===== src/rtl/cpu_defs.sv =====
// Shared definitions for the CPU pipeline control blocks: register constants,
// MDU state encoding and the default mult/div latency.
package cpu_defs;

    localparam logic [4:0] REG_ZERO = 5'd0;

    localparam int MD_LATENCY_DEFAULT = 32;

    typedef enum logic {
        MD_IDLE = 1'b0,
        MD_BUSY = 1'b1
    } md_state_t;

endpackage


===== src/rtl/md_tracker.sv =====
// Tracks occupancy of the multiply/divide unit: a countdown from MD_LATENCY
// after each accepted mult/div, with a one-cycle done pulse on completion.
module md_tracker
    import cpu_defs::*;
#(
    parameter int MD_LATENCY = MD_LATENCY_DEFAULT,
    parameter int CNT_W      = 6
) (
    input  logic clock,
    input  logic reset,
    input  logic start,
    output logic busy,
    output logic done
);

    md_state_t        state_reg, state_next;
    logic [CNT_W-1:0] cnt_reg, cnt_next;
    logic             done_reg, done_next;

    always_ff @(posedge clock) begin
        if (reset) begin
            state_reg <= MD_IDLE;
            cnt_reg   <= '0;
            done_reg  <= 1'b0;
        end else begin
            state_reg <= state_next;
            cnt_reg   <= cnt_next;
            done_reg  <= done_next;
        end
    end

    // start is already qualified by the caller; it is only meaningful in IDLE
    // because a mult/div arriving while busy is held back by the stall.
    always_comb begin
        state_next = state_reg;
        cnt_next   = cnt_reg;
        done_next  = 1'b0;
        case (state_reg)
            MD_IDLE: begin
                if (start) begin
                    state_next = MD_BUSY;
                    cnt_next   = CNT_W'(MD_LATENCY);
                end
            end
            MD_BUSY: begin
                if (cnt_reg == CNT_W'(1)) begin
                    state_next = MD_IDLE;
                    cnt_next   = '0;
                    done_next  = 1'b1;
                end else begin
                    cnt_next = cnt_reg - CNT_W'(1);
                end
            end
            default: begin
                state_next = MD_IDLE;
                cnt_next   = '0;
            end
        endcase
    end

    assign busy = (state_reg == MD_BUSY);
    assign done = done_reg;

endmodule


===== src/rtl/hazard_ctrl.sv =====
// Pipeline hazard control: load-use and MDU-occupancy stalls, branch/jump
// flushes, and a free-running count of stalled cycles.
module hazard_ctrl
    import cpu_defs::*;
#(
    parameter int MD_LATENCY = MD_LATENCY_DEFAULT,
    parameter int CNT_W      = 6
) (
    input  logic        clock,
    input  logic        reset,
    input  logic [4:0]  id_rs,
    input  logic [4:0]  id_rt,
    input  logic        id_uses_rs,
    input  logic        id_uses_rt,
    input  logic [4:0]  ex_rt,
    input  logic        ex_mem_read,
    input  logic        id_branch_taken,
    input  logic        id_jump,
    input  logic        id_md_start,
    input  logic        id_md_read,
    output logic        pc_stall,
    output logic        if_id_stall,
    output logic        if_id_flush,
    output logic        id_ex_stall,
    output logic        id_ex_flush,
    output logic        md_busy,
    output logic        md_done,
    output logic [31:0] stall_count
);

    logic        load_use;
    logic        md_hazard;
    logic        hazard_stall;
    logic        md_accept;
    logic [31:0] stall_count_reg;

    assign load_use = ex_mem_read && (ex_rt != REG_ZERO) &&
                      ((id_uses_rs && (id_rs == ex_rt)) ||
                       (id_uses_rt && (id_rt == ex_rt)));

    assign md_hazard    = md_busy && (id_md_read || id_md_start);
    assign hazard_stall = load_use || md_hazard;

    assign pc_stall    = hazard_stall;
    assign if_id_stall = hazard_stall;
    assign id_ex_flush = hazard_stall;
    assign id_ex_stall = 1'b0;

    // A redirect is deferred while stalled; the branch re-resolves afterwards.
    assign if_id_flush = (id_branch_taken || id_jump) && !hazard_stall;

    assign md_accept = id_md_start && !hazard_stall;

    md_tracker #(
        .MD_LATENCY (MD_LATENCY),
        .CNT_W      (CNT_W)
    ) u_md_tracker (
        .clock (clock),
        .reset (reset),
        .start (md_accept),
        .busy  (md_busy),
        .done  (md_done)
    );

    always_ff @(posedge clock) begin
        if (reset) begin
            stall_count_reg <= '0;
        end else if (hazard_stall) begin
            stall_count_reg <= stall_count_reg + 32'd1;
        end
    end

    assign stall_count = stall_count_reg;

endmodule


===== config.mk =====
export PLATFORM = asap7
export DESIGN_NAME = hazard_ctrl
export DESIGN_NICKNAME = d
export VERILOG_FILES = /design/src/rtl/cpu_defs.sv /design/src/rtl/md_tracker.sv /design/src/rtl/hazard_ctrl.sv
export SDC_FILE = /design/constraint.sdc
export NUM_CORES = 1
export LEC_CHECK = 0
export ABC_AREA = 0
export ABC_CLOCK_PERIOD_IN_PS = 690
export BUFFER_PORTS_ARGS = -buffer_cell BUFx3_ASAP7_75t_R
export CORE_ASPECT_RATIO = 1.2
export CORE_MARGIN = 1
export CORE_UTILIZATION = 59
export CORNER = BC
export DETAILED_ROUTE_END_ITERATION = 6
export HOLD_SLACK_MARGIN = 15.0
export PLACE_DENSITY_LB_ADDON = 0.25
export RECOVER_POWER = 50
export SLEW_MARGIN = 5
export SYNTH_ARGS = -nofsm -noshare
export SYNTH_HDL_FRONTEND = slang
export SYNTH_HIERARCHICAL = 1
export SYNTH_MINIMUM_KEEP_SIZE = 0
export SYNTH_SLANG_ARGS = --single-unit

===== constraint.sdc =====
# times in ps, capacitances in fF
create_clock -name clock -period 690 [get_ports clock]
set_input_delay 207 -clock clock [delete_from_list [all_inputs] [get_ports clock]]
set_output_delay 207 -clock clock [all_outputs]
set_load 1 [all_outputs]

* Yosys cells after proc, flatten, opt, wreduce, memory -nomap -nowiden *
Index checks and enable logic that the tools add are counted.

word-level totals
  register bits after elaboration = 40
  output and inout bits = 39
  logic and storage cells = 32

cells by class
  add/subtract/negate cells = 2
  equal/unequal tests = 4
  multiplexer cells = 7
  bitwise operators = 1
  reductions and logical operators = 14

operators with widths
  cell                                                  count
  adder 32 x 1 -> 32 bit (second input constant)        1
  2-to-1 mux 6 bit                                      2
  case mux 6 bit (2 select lines)                       1
  equality test 5 bit                                   2
  logical AND 1 bit                                     7
  equality test 6 x 1 -> 1 bit (second input constant)  1
  subtractor 6 x 1 -> 6 bit (second input constant)     1
  nonzero test 5 bit                                    1
  logical OR 1 bit                                      4
  2-to-1 mux 1 bit                                      3
  != test 2 bit (second input constant)                 1
  case mux 1 bit (2 select lines)                       1
  OR reduction 2 bit                                    1
  zero test 1 bit                                       1
  inverter 1 bit                                        1

* Depth between registers and ports, before layout *
Gate-level depths: netlist of the first run.

  depth in word-level cells = 9
  gate-level depth with buffers = 10
  gate-level depth less buffers = 8

* Modules after synthesis *
Netlist of the first run, hierarchy kept.

by module, submodules not included
  module       times used  cells each  area each (um^2)  sequential area each (um^2)
  hazard_ctrl  1           234         28.927            9.331
  md_tracker   1           49          6.867             2.333

* Worst setup path after synthesis of the first run *
Ideal clock, no wire load.

  kind = input to output
  start = in id_rs[2]
  end = out if_id_flush
  data arrival time = 343.8 ps
  required time = 483.0 ps
  slack = 139.2 ps
  stages on the path = 7
  path through = XNOR2x2 AND2x2 AO32x1 AOI21x1 BUFx2 BUFx2 OA21x2

on the way
  word-level cells in the longest chain between the ends = 7

ends and longest elaborated chain
  what                 RTL line           text
  from (decl)          hazard_ctrl.sv:11  input logic [4:0] id_rs,
  equality test 5 bit  hazard_ctrl.sv:38  ((id_uses_rs && (id_rs == ex_rt)) ||
  logical AND 1 bit    hazard_ctrl.sv:38
  logical OR 1 bit     hazard_ctrl.sv:38
  logical AND 1 bit    hazard_ctrl.sv:37  assign load_use = ex_mem_read && (ex_rt != REG_ZERO) &&
  logical OR 1 bit     hazard_ctrl.sv:42  assign hazard_stall = load_use || md_hazard;
  zero test 1 bit      hazard_ctrl.sv:50  assign if_id_flush = (id_branch_taken || id_jump) && !hazard_stall;
  logical AND 1 bit    hazard_ctrl.sv:50
  to (decl)            hazard_ctrl.sv:23  output logic if_id_flush,

No other way between the ends.

* Final worst setup path of the first run *
  start = in ex_rt[3]
  end = out pc_stall

on the way
  word-level cells in the longest chain between the ends = 5
  elaborated cells between the ends (all ways) = 9

ends and longest elaborated chain
  what                                           RTL line                              text
  from (decl)                                    hazard_ctrl.sv:15                     input logic [4:0] ex_rt,
  equality test 5 bit, on equally long branches  hazard_ctrl.sv:38, hazard_ctrl.sv:39
  logical AND 1 bit, on equally long branches    hazard_ctrl.sv:38, hazard_ctrl.sv:39
  logical OR 1 bit                               hazard_ctrl.sv:38
  logical AND 1 bit (*)                          hazard_ctrl.sv:37
  logical OR 1 bit (*)                           hazard_ctrl.sv:42
  to (decl)                                      hazard_ctrl.sv:21                     output logic pc_stall,

Mark *: on every way between the ends. The rest lies on a longest branch, timed or not.

==> results.md, run 1 <==
* Starting Density at 0.6045
* Footprint of the multi-input gates at 20.48 µm²
* Reg2reg path depth at 7
* Crit path largest cell delay at 32 ps
* Die ar. at 95.95 µm²
* Post-Syn Instances at 283
* Crit Path Max Fanout at 15
* Critical path type: input pin to output pin
* Total Wirelength at 645 µm
* GP Congestion at 0.5194
* Routed vias at 2667
* Warnings, synthesis at 33
* Min-Delay Path Class: flip-flop to flip-flop
* VDD IR max at 0.001070 V
* Fin nets at 359
* Post-synth top area share at 0.3259
* Crit. End Element: output pin
* Flop-to-flop setup slack at 418 ps
* # diodes at 0
* Critical path buffers and inverters at 4
* Vias per inst at 6.701
* Number of global-route vias before repair at 2550
* Rel. slew slack at 0.7103
* Dpl hpwl at 498.6 µm
* Required time of the critical path at 483 ps
* Synth area leader: DFFHQNx1
* Final setup TNS at 0 ps
* Status: finished clean
* Syn avg cell area at 0.1265 µm²
* Yosys cell types at 37
* Area contributors post-synth: DFFHQNx1, OAI21x1, XNOR2x2
* Worst Path Arrival at 382 ps
* Crit path top cell by count: BUFx2
* Pwr per Cell Area at 4196 nW/µm²
* DR WL/cell at 1.621 µm
* Yosys reg bits at 40
* Worst setup SP type: input pin
* Area delta synth->final at 16.09%
* Clock Skews at 4.766 ps
* Sequential area share after synthesis at 0.3259
* Cts repair resizes at 0
* Unrepaired setup endpoints after global routing: no
* Critical-path top delay cell: INVx1
* First-pass GRT wire length at 1087 µm
* Ratio of cells with drive above 1 in the final layout at 0.4345
* Worst-path clk slew at 28 ps
* Final setup viols at 0
* Rows at 31
* Hold path depth at 3
* FMAX at 1.697 GHz
* Core region area at 59.21 µm²
* Crit share post-route at 0.8541
* FF-to-FF Start: u_md_tracker/busy$_SDFF_PP0_
* Chip Height at 10.53 µm
* I/O pin total at 63
* Worst Hold End: stall_count[31]$_SDFFE_PP0P_
* Commonest non-fill, non-tap cell in the layout: INVx1
* Maxcap violations at 0
* Total CTS buffers at 5
* Gr usage total at 0.08731
* Final Hold Violating Endpoints at 0
* Die width at 9.110 µm
* Top cell family by delay on the critical path: buffers and inverters
* Mapped cell area at 35.79 µm²
* FF/Latch Area at 11.66 µm²
* Sink Count at 40
* Non-filler instance count after layout at 398
* Most frequent cells in the layout: INVx1, BUFx2, DFFHQNx1
* CP cell instances: BUFx2 > XNOR2x2 > AND4x1 > AO32x1 > AOI21x1 > BUFx2 > INVx1 > BUFx3
* CTS Root Cell: BUFx2
* Hold Path Origin: stall_count[31]$_SDFFE_PP0P_
* Final min period at 589.3 ps
* Pins over their slew limit at 0
* Depth of the CTS H-tree at 2
* DR DRC count at 0
* Worst-Skew Late Latency at 41 ps
* Fill count at 346
* Dpl cells at 390
* Syn Nets at 307
* Largest register FFs at 32
* I/O Buffers at 61
* Detailed Routing Iterations Pass 1 at 3
* TritonCTS clock tree: done
* Reg-to-Reg End: stall_count[11]$_SDFFE_PP0P_
* Clk buf depth at 2
* Actual slew at the worst max-slew pin at 92.71 ps
* Pin count of the biggest net entering global routing at 34
* Iteration-0 DRC Markers at 50
* Number of antenna-violating nets in the routed design at 0
* Total setup buffers inserted after CTS at 0
* Leak pwr at 27.42 nW
* Overflow after GRT at 0
* Hold_buf cts at 0
[cells in the mapped netlist]
cell type and number:
AND2x2 6, AND2x4 1, AND3x1 9, AND3x4 1, AND4x1 6, AND5x1 1, AND5x2 1, AO21x1 3
AO21x2 1, AO32x1 1, AOI211x1 3, AOI21x1 7, AOI22x1 1, BUFx2 11, BUFx3 2, BUFx6f 5
DFFHQNx1 40, INVx1 42, INVx2 1, NAND2x1 6, NAND3x1 1, NAND3x2 1, NOR2x1 11, NOR3x1 2
OA211x2 13, OA21x2 13, OAI21x1 25, OR2x2 8, OR2x4 1, OR3x1 15, OR3x2 1, OR3x4 10
OR4x1 10, OR4x2 4, OR5x1 6, TIELOx1 1, XNOR2x2 13
[worst max-delay path by stage]
| stage | startpoint | endpoint | slack, ps | depth (start not counted) |
|---|---|---|---|---|
| finish | ex_rt[3] | pc_stall | 101 | 8 |
| global route | ex_rt[3] | pc_stall | 96 | 8 |
| CTS | ex_rt[2] | if_id_stall | 115 | 8 |
| detailed placement | ex_rt[2] | if_id_stall | 115 | 8 |
| global placement | ex_rt[4] | id_ex_flush | 116 | 8 |
| floorplan | id_rs[2] | if_id_flush | 139 | 7 |
[metrics by stage]
| step | instance area [µm²] | hold slack [ps] | util | power [mW] | setup slack, ps |
|---|---|---|---|---|---|
| after detailed placement | 41.41 | 48.79 | 0.6993 | 0.1305 | 114.8 |
| after global routing | 41.55 | 52.95 | 0.7018 | 0.1787 | 96.35 |
| after global placement | 41.41 | 48.90 | 0.6993 | 0.1300 | 115.5 |
| after floorplan | 35.79 | 46.60 | - | 0.1242 | 139.2 |
| after CTS | 42.06 | 50.45 | 0.7104 | 0.1748 | 114.7 |
| final | 41.55 | 50.31 | 0.7018 | 0.1744 | 100.7 |
[kinds of logic after synthesis]
| group | after synthesis | share of synthesized area |
|---|---|---|
| compound gates | 67 | 0.2159 |
| simple gates | 101 | 0.2982 |
| other cells | 1 | 0.001222 |
| xor+xnor | 13 | 0.05825 |
| flops | 40 | 0.3259 |
| buf+inv | 61 | 0.1006 |
[layout make-up]
type / instances / area share
Tie cell: 1 / 0.001053
Tap cell: 62 / 0.04351
Timing Repair Buffer: 63 / 0.1204
Sequential cell: 40 / 0.2807
Clock inverter: 2 / 0.004211
Clock buffer: 6 / 0.01158
Inverter: 43 / 0.04561
Multi-Input combinational cell: 181 / 0.4930
[metal layers]
metal  wire length, µm  vias up  GRT usage
M3                 318      150     0.1694
M2                 230     1408     0.1828
M7                   0        -          0
M1                   -     1078          -
M5                  20        0    0.03056
M6                   0        0          0
M4                  76       31    0.04613
[where the power goes]
part / total [mW] / leakage [nW] / internal (mW) / switching [mW]
clock network: 0.0477 / 0.435 / 0.0154 / 0.0322
registers: 0.0940 / 6.58 / 0.0901 / 0.00386
logic: 0.0327 / 20.4 / 0.0178 / 0.0149
total: 0.174 / 27.4 / 0.123 / 0.0510
[worst reg2reg max path, stage by stage (launching register included)]
cell      delay, ps
DFFHQNx1         63
INVx2            29
OA21x2           24
AOI21x1           7
BUFx2            29
BUFx3            47
OR3x4            51
AOI21x1           9
Note: power is estimated with default switching activity, not from simulation.
==> run 2: changes to the inputs <==
--- a/config.mk
+++ b/config.mk
@@ -8,13 +8,11 @@
 export ABC_AREA = 0
 export ABC_CLOCK_PERIOD_IN_PS = 690
 export BUFFER_PORTS_ARGS = -buffer_cell BUFx3_ASAP7_75t_R
-export CORE_ASPECT_RATIO = 1.2
-export CORE_MARGIN = 1
 export CORE_UTILIZATION = 59
 export CORNER = BC
 export DETAILED_ROUTE_END_ITERATION = 6
 export HOLD_SLACK_MARGIN = 15.0
-export PLACE_DENSITY_LB_ADDON = 0.25
+export PLACE_DENSITY = 0.95
 export RECOVER_POWER = 50
 export SLEW_MARGIN = 5
 export SYNTH_ARGS = -nofsm -noshare
==> results.md, run 2 (synthesized netlist as in run 1, its figures left out) <==
* Status: finished clean
* Rows at 28
* Overflow after GRT at 0
* Psw at 0.04901 mW
* Routed vias at 2710
* Pin count of the biggest net entering global routing at 46
* Gr usage total at 0.08676
* Pint at 0.1420 mW
* DRT M2 WL at 227 µm
* Pins over their slew limit at 0
* Chip Height at 9.788 µm
* DP Worst Slack at 136.7 ps
* Number of antenna-violating nets in the routed design at 0
* Sink Count at 40
* I/O pin total at 63
* M3 wire length at 341 µm
* Vias per inst at 6.931
* Placement Cell Area at 41.14 µm²
* Iteration-0 DRC Markers at 52
* Number of global-route vias before repair at 2589
* CP cell instances: BUFx2 > XNOR2x2 > AND4x1 > AO32x1 > AOI21x1 > INVx1 > BUFx3
* Largest register FFs at 32
* Crit path largest cell delay at 26 ps
* Leak pwr at 27.69 nW
* Part of the power in registers at 0.492
* Clock power share at 0.337
* Clk buf depth at 2
* Cts repair resizes at 0
* Most frequent cells in the layout: INVx1, BUFx2, DFFHQNx1
* M4 wire len at 81 µm
* Hold_buf cts at 0
* Required time of the critical path at 483 ps
* Area delta synth->final at 16.29%
* Design Area, Final at 41.63 µm²
* Critical-path top delay cell: INVx1
* Total Wirelength at 675 µm
* Final setup TNS at 0 ps
* Min-Delay Path Class: flip-flop to flip-flop
* Fill count at 315
* Starting Density at 0.6131
* Worst-path clk slew at 28 ps
* Die ar. at 95.80 µm²
* Core region area at 58.38 µm²
* Final min period at 558.4 ps
* GP Congestion at 0.5449
* Actual slew at the worst max-slew pin at 112.1 ps
* Commonest non-fill, non-tap cell in the layout: INVx1
* Critical path type: input pin to output pin
* VDD IR max at 0.001686 V
* TritonCTS clock tree: done
* Dpl hpwl at 518.6 µm
* Ratio of cells with drive above 1 in the final layout at 0.4328
* First-pass GRT wire length at 1104 µm
* Top cell family by delay on the critical path: buffers and inverters
* Crit share post-route at 0.8093
* Post-layout util at 0.7130
* Crit Path Max Fanout at 7
* Crit. End Element: output pin
* DR DRC count at 0
* Detailed Routing Iterations Pass 1 at 4
* I/O Buffers at 61
* Final setup viols at 0
* Fin nets at 358
* Depth of the CTS H-tree at 2
* Worst-Skew Late Latency at 40 ps
* Die width at 9.788 µm
* Total setup buffers inserted after CTS at 0
* Top Layer Used: M5
* Maxcap violations at 0
* Logic pwr share at 0.171
* Hold_ws at 50.15 ps
* PnR worst setup slack at 131.6 ps
* Total CTS buffers at 5
* CTS Root Cell: BUFx2
* Sw Share at 0.2565
* DR WL/cell at 1.726 µm
* FMAX at 1.791 GHz
* Unrepaired setup endpoints after global routing: no
* Rel. slew slack at 0.6497
* Worst setup SP type: input pin
* Pwr per Cell Area at 4590 nW/µm²
* Clock Skews at 3.834 ps
* Worst Path Arrival at 351 ps
* # diodes at 0
* Final Hold Violating Endpoints at 0
* Critical path buffers and inverters at 3
## run 2: layer usage
| layer | up-vias | GRT usage |
|---|---|---|
| M1 | 1076 | - |
| M2 | 1413 | 0.1725 |
| M3 | 185 | 0.1787 |
| M4 | 36 | 0.04106 |
| M5 | 0 | 0.03013 |
| M6 | 0 | 0 |
| M7 | - | 0 |
## run 2: power groups by stage
stage               clock [mW]  sequential [mW]  combinational [mW]
floorplan                    0           0.0958              0.0284
global placement             0           0.0973              0.0324
detailed placement           0           0.0974              0.0329
CTS                     0.0648           0.0939              0.0330
global route            0.0668           0.0941              0.0339
finish                  0.0644           0.0939              0.0327
## run 2: area by class of cell
type	instances	area, µm²	share of cell area
multi-input combinational	181	20.48	0.4921
sequential	40	11.66	0.2802
timing repair buffer	62	4.913	0.1180
inverter	43	1.895	0.04553
tap	56	1.633	0.03923
clock buffer	8	0.9914	0.02382
tie	1	0.04374	0.001051
## run 2: final timing paths
path / start / to / slack, ps / depth (start not counted)
worst max-delay path: ex_rt[3] / if_id_stall / 132 / 7
worst min-delay path: stall_count[9]$_SDFFE_PP0P_ / stall_count[9]$_SDFFE_PP0P_ / 50 / 1
worst max register to register: u_md_tracker/busy$_SDFF_PP0_ / u_md_tracker/cnt_reg[4]$_SDFFE_PP0P_ / 414 / 8
worst min register to register: stall_count[9]$_SDFFE_PP0P_ / stall_count[9]$_SDFFE_PP0P_ / 50 / 1
## run 2: through the flow
| stage | std cells | total power [mW] |
|---|---|---|
| after global placement | 383 | 0.1297 |
| after floorplan | 283 | 0.1242 |
| after CTS | 391 | 0.1916 |
| after global routing | 391 | 0.1948 |
| final | 391 | 0.1911 |
| after detailed placement | 383 | 0.1303 |
## run 2: worst reg2reg max path, delay by kind of cell (launching register included)
family	cells	stage delay, ps
AO/OA/AOI/OAI	4	77
buffers and inverters	3	91
flip-flops	1	62
AND/OR/NAND/NOR	1	41
==> run 3: changes to the inputs <==
--- a/config.mk
+++ b/config.mk
@@ -6,13 +6,13 @@
 export NUM_CORES = 1
 export LEC_CHECK = 0
 export ABC_AREA = 0
-export ABC_CLOCK_PERIOD_IN_PS = 690
+export ABC_CLOCK_PERIOD_IN_PS = 540
 export BUFFER_PORTS_ARGS = -buffer_cell BUFx3_ASAP7_75t_R
-export CORE_UTILIZATION = 59
+export CORE_UTILIZATION = 55
 export CORNER = BC
 export DETAILED_ROUTE_END_ITERATION = 6
 export HOLD_SLACK_MARGIN = 15.0
-export PLACE_DENSITY = 0.95
+export PLACE_DENSITY = 0.9
 export RECOVER_POWER = 50
 export SLEW_MARGIN = 5
 export SYNTH_ARGS = -nofsm -noshare
==> constraint.sdc (replaced) <==
# times in ps, capacitances in fF
create_clock -name clock -period 540 [get_ports clock]
set_input_delay 162 -clock clock [delete_from_list [all_inputs] [get_ports clock]]
set_output_delay 162 -clock clock [all_outputs]
set_load 1 [all_outputs]
==> results.md, run 3 (synthesized netlist as in run 1, its figures left out) <==
* Cts repair resizes at 0
* DR WL/cell at 1.634 µm
* Total power at 0.2417 mW
* Min-Delay Path Class: flip-flop to flip-flop
* Final setup TNS at 0 ps
* Unrepaired setup endpoints after global routing: no
* First-pass GRT wire length at 1049 µm
* I/O pin total at 63
* Ratio of cells with drive above 1 in the final layout at 0.4328
* Fin nets at 358
* Rows at 29
* Depth of the CTS H-tree at 2
* CP cell instances: BUFx2 > XNOR2x2 > AND4x1 > AO32x1 > AOI21x1 > INVx1 > BUFx3
* Detailed Routing Iterations Pass 1 at 2
* Gr usage total at 0.07962
* Area delta synth->final at 16.33%
* Actual slew at the worst max-slew pin at 120.3 ps
* Routed vias at 2668
* Most frequent cells in the layout: INVx1, DFFHQNx1, BUFx2
* VDD IR max at 0.001474 V
* Worst-path clk slew at 29 ps
* Chip Height at 10.07 µm
* Crit share post-route at 0.8607
* Largest register FFs at 32
* Total CTS buffers at 5
* Die ar. at 101.3 µm²
* Top cell family by delay on the critical path: buffers and inverters
* # diodes at 0
* Maxcap violations at 0
* Crit Path Max Fanout at 7
* Critical-path top delay cell: INVx1
* Vias per inst at 6.789
* Crit path largest cell delay at 25 ps
* Sink Count at 40
* Total Wirelength at 642 µm
* TritonCTS clock tree: done
* Pins over their slew limit at 0
* Commonest non-fill, non-tap cell in the layout: INVx1
* Clk buf depth at 2
* Worst Path Arrival at 303 ps
* Pin count of the biggest net entering global routing at 45
* GP Congestion at 0.5387
* Number of global-route vias before repair at 2470
* Total setup buffers inserted after CTS at 0
* CP Depth at 7
* Hold_buf cts at 0
* DR DRC count at 0
* Dpl hpwl at 498.6 µm
* Final Hold Violating Endpoints at 0
* Hold path depth at 3
* I/O Buffers at 61
* Critical path buffers and inverters at 3
* Starting Density at 0.5720
* Fill count at 328
* Number of antenna-violating nets in the routed design at 0
* Required time of the critical path at 378 ps
* Die width at 10.07 µm
* Final setup viols at 0
* Core region area at 62.58 µm²
* Crit. End Element: output pin
* M3 wire length at 309 µm
* Pwr per Cell Area at 5804 nW/µm²
* Leak pwr at 27.67 nW
* DRT M2 WL at 235 µm
* Status: finished clean
* Critical path type: input pin to output pin
* Rel. slew slack at 0.6242
* Iteration-0 DRC Markers at 37
* Worst-Skew Late Latency at 41 ps
* Clock Skews at 4.246 ps
* Overflow after GRT at 0
* Final min period at 464.8 ps
* Worst setup SP type: input pin
* FMAX at 2.151 GHz
* CTS Root Cell: BUFx2
* M4 wire len at 71 µm
* Reg2reg path depth at 6
-- run 3: path summary, 6_finish.rpt --
check	start	end	slack [ps]
setup / recovery	ex_rt[4]	pc_stall	75
hold / removal	stall_count[31]$_SDFFE_PP0P_	stall_count[31]$_SDFFE_PP0P_	50
setup reg to reg	stall_count[3]$_SDFFE_PP0P_	stall_count[26]$_SDFFE_PP0P_	269
hold reg to reg	stall_count[31]$_SDFFE_PP0P_	stall_count[31]$_SDFFE_PP0P_	50
-- run 3: worst min-delay path: stages, from the launching register on --
cell and delay [ps]:
DFFHQNx1 42, NOR2x1 11, OAI21x1 6, NAND2x1 6
-- run 3: cell type report --
type | instances | area (µm²) | share of cell area
clock buffer | 7 | 0.8311 | 0.01996
tie | 1 | 0.04374 | 0.001050
timing repair buffer | 62 | 4.928 | 0.1183
inverter | 43 | 1.895 | 0.04552
multi-input combinational | 181 | 20.48 | 0.4919
tap | 58 | 1.691 | 0.04062
sequential | 40 | 11.66 | 0.2801
clock inverter | 1 | 0.1021 | 0.002451
-- run 3: per-layer routing --
metal / track usage / vias to the layer above / share of wire
M1: - / 1076 / -
M3: 0.1563 / 141 / 0.48
M6: 0 / 0 / 0
M5: 0.03085 / 0 / 0.040
M4: 0.03852 / 32 / 0.11
M2: 0.1637 / 1419 / 0.37
M7: 0 / - / 0
-- run 3: per-stage QoR --
step	instance area, µm²	cells	hold slack (ps)	setup slack, ps	utilization
3_3_place_gp	41.20	385	48.74	77.77	0.6584
4_1_cts	42.14	393	50.69	76.32	0.6733
2_1_floorplan	35.79	283	46.60	79.24	-
6_report	41.64	393	50.34	75.21	0.6654
3_5_place_dp	41.20	385	49.72	76.38	0.6584
5_1_grt	41.64	393	52.59	68.96	0.6654
-- run 3: report_power, final --
| part | internal (mW) | switching (mW) | total (mW) |
|---|---|---|---|
| registers | 0.115 | 0.00491 | 0.120 |
| clock network | 0.0394 | 0.0407 | 0.0801 |
| logic | 0.0225 | 0.0190 | 0.0415 |
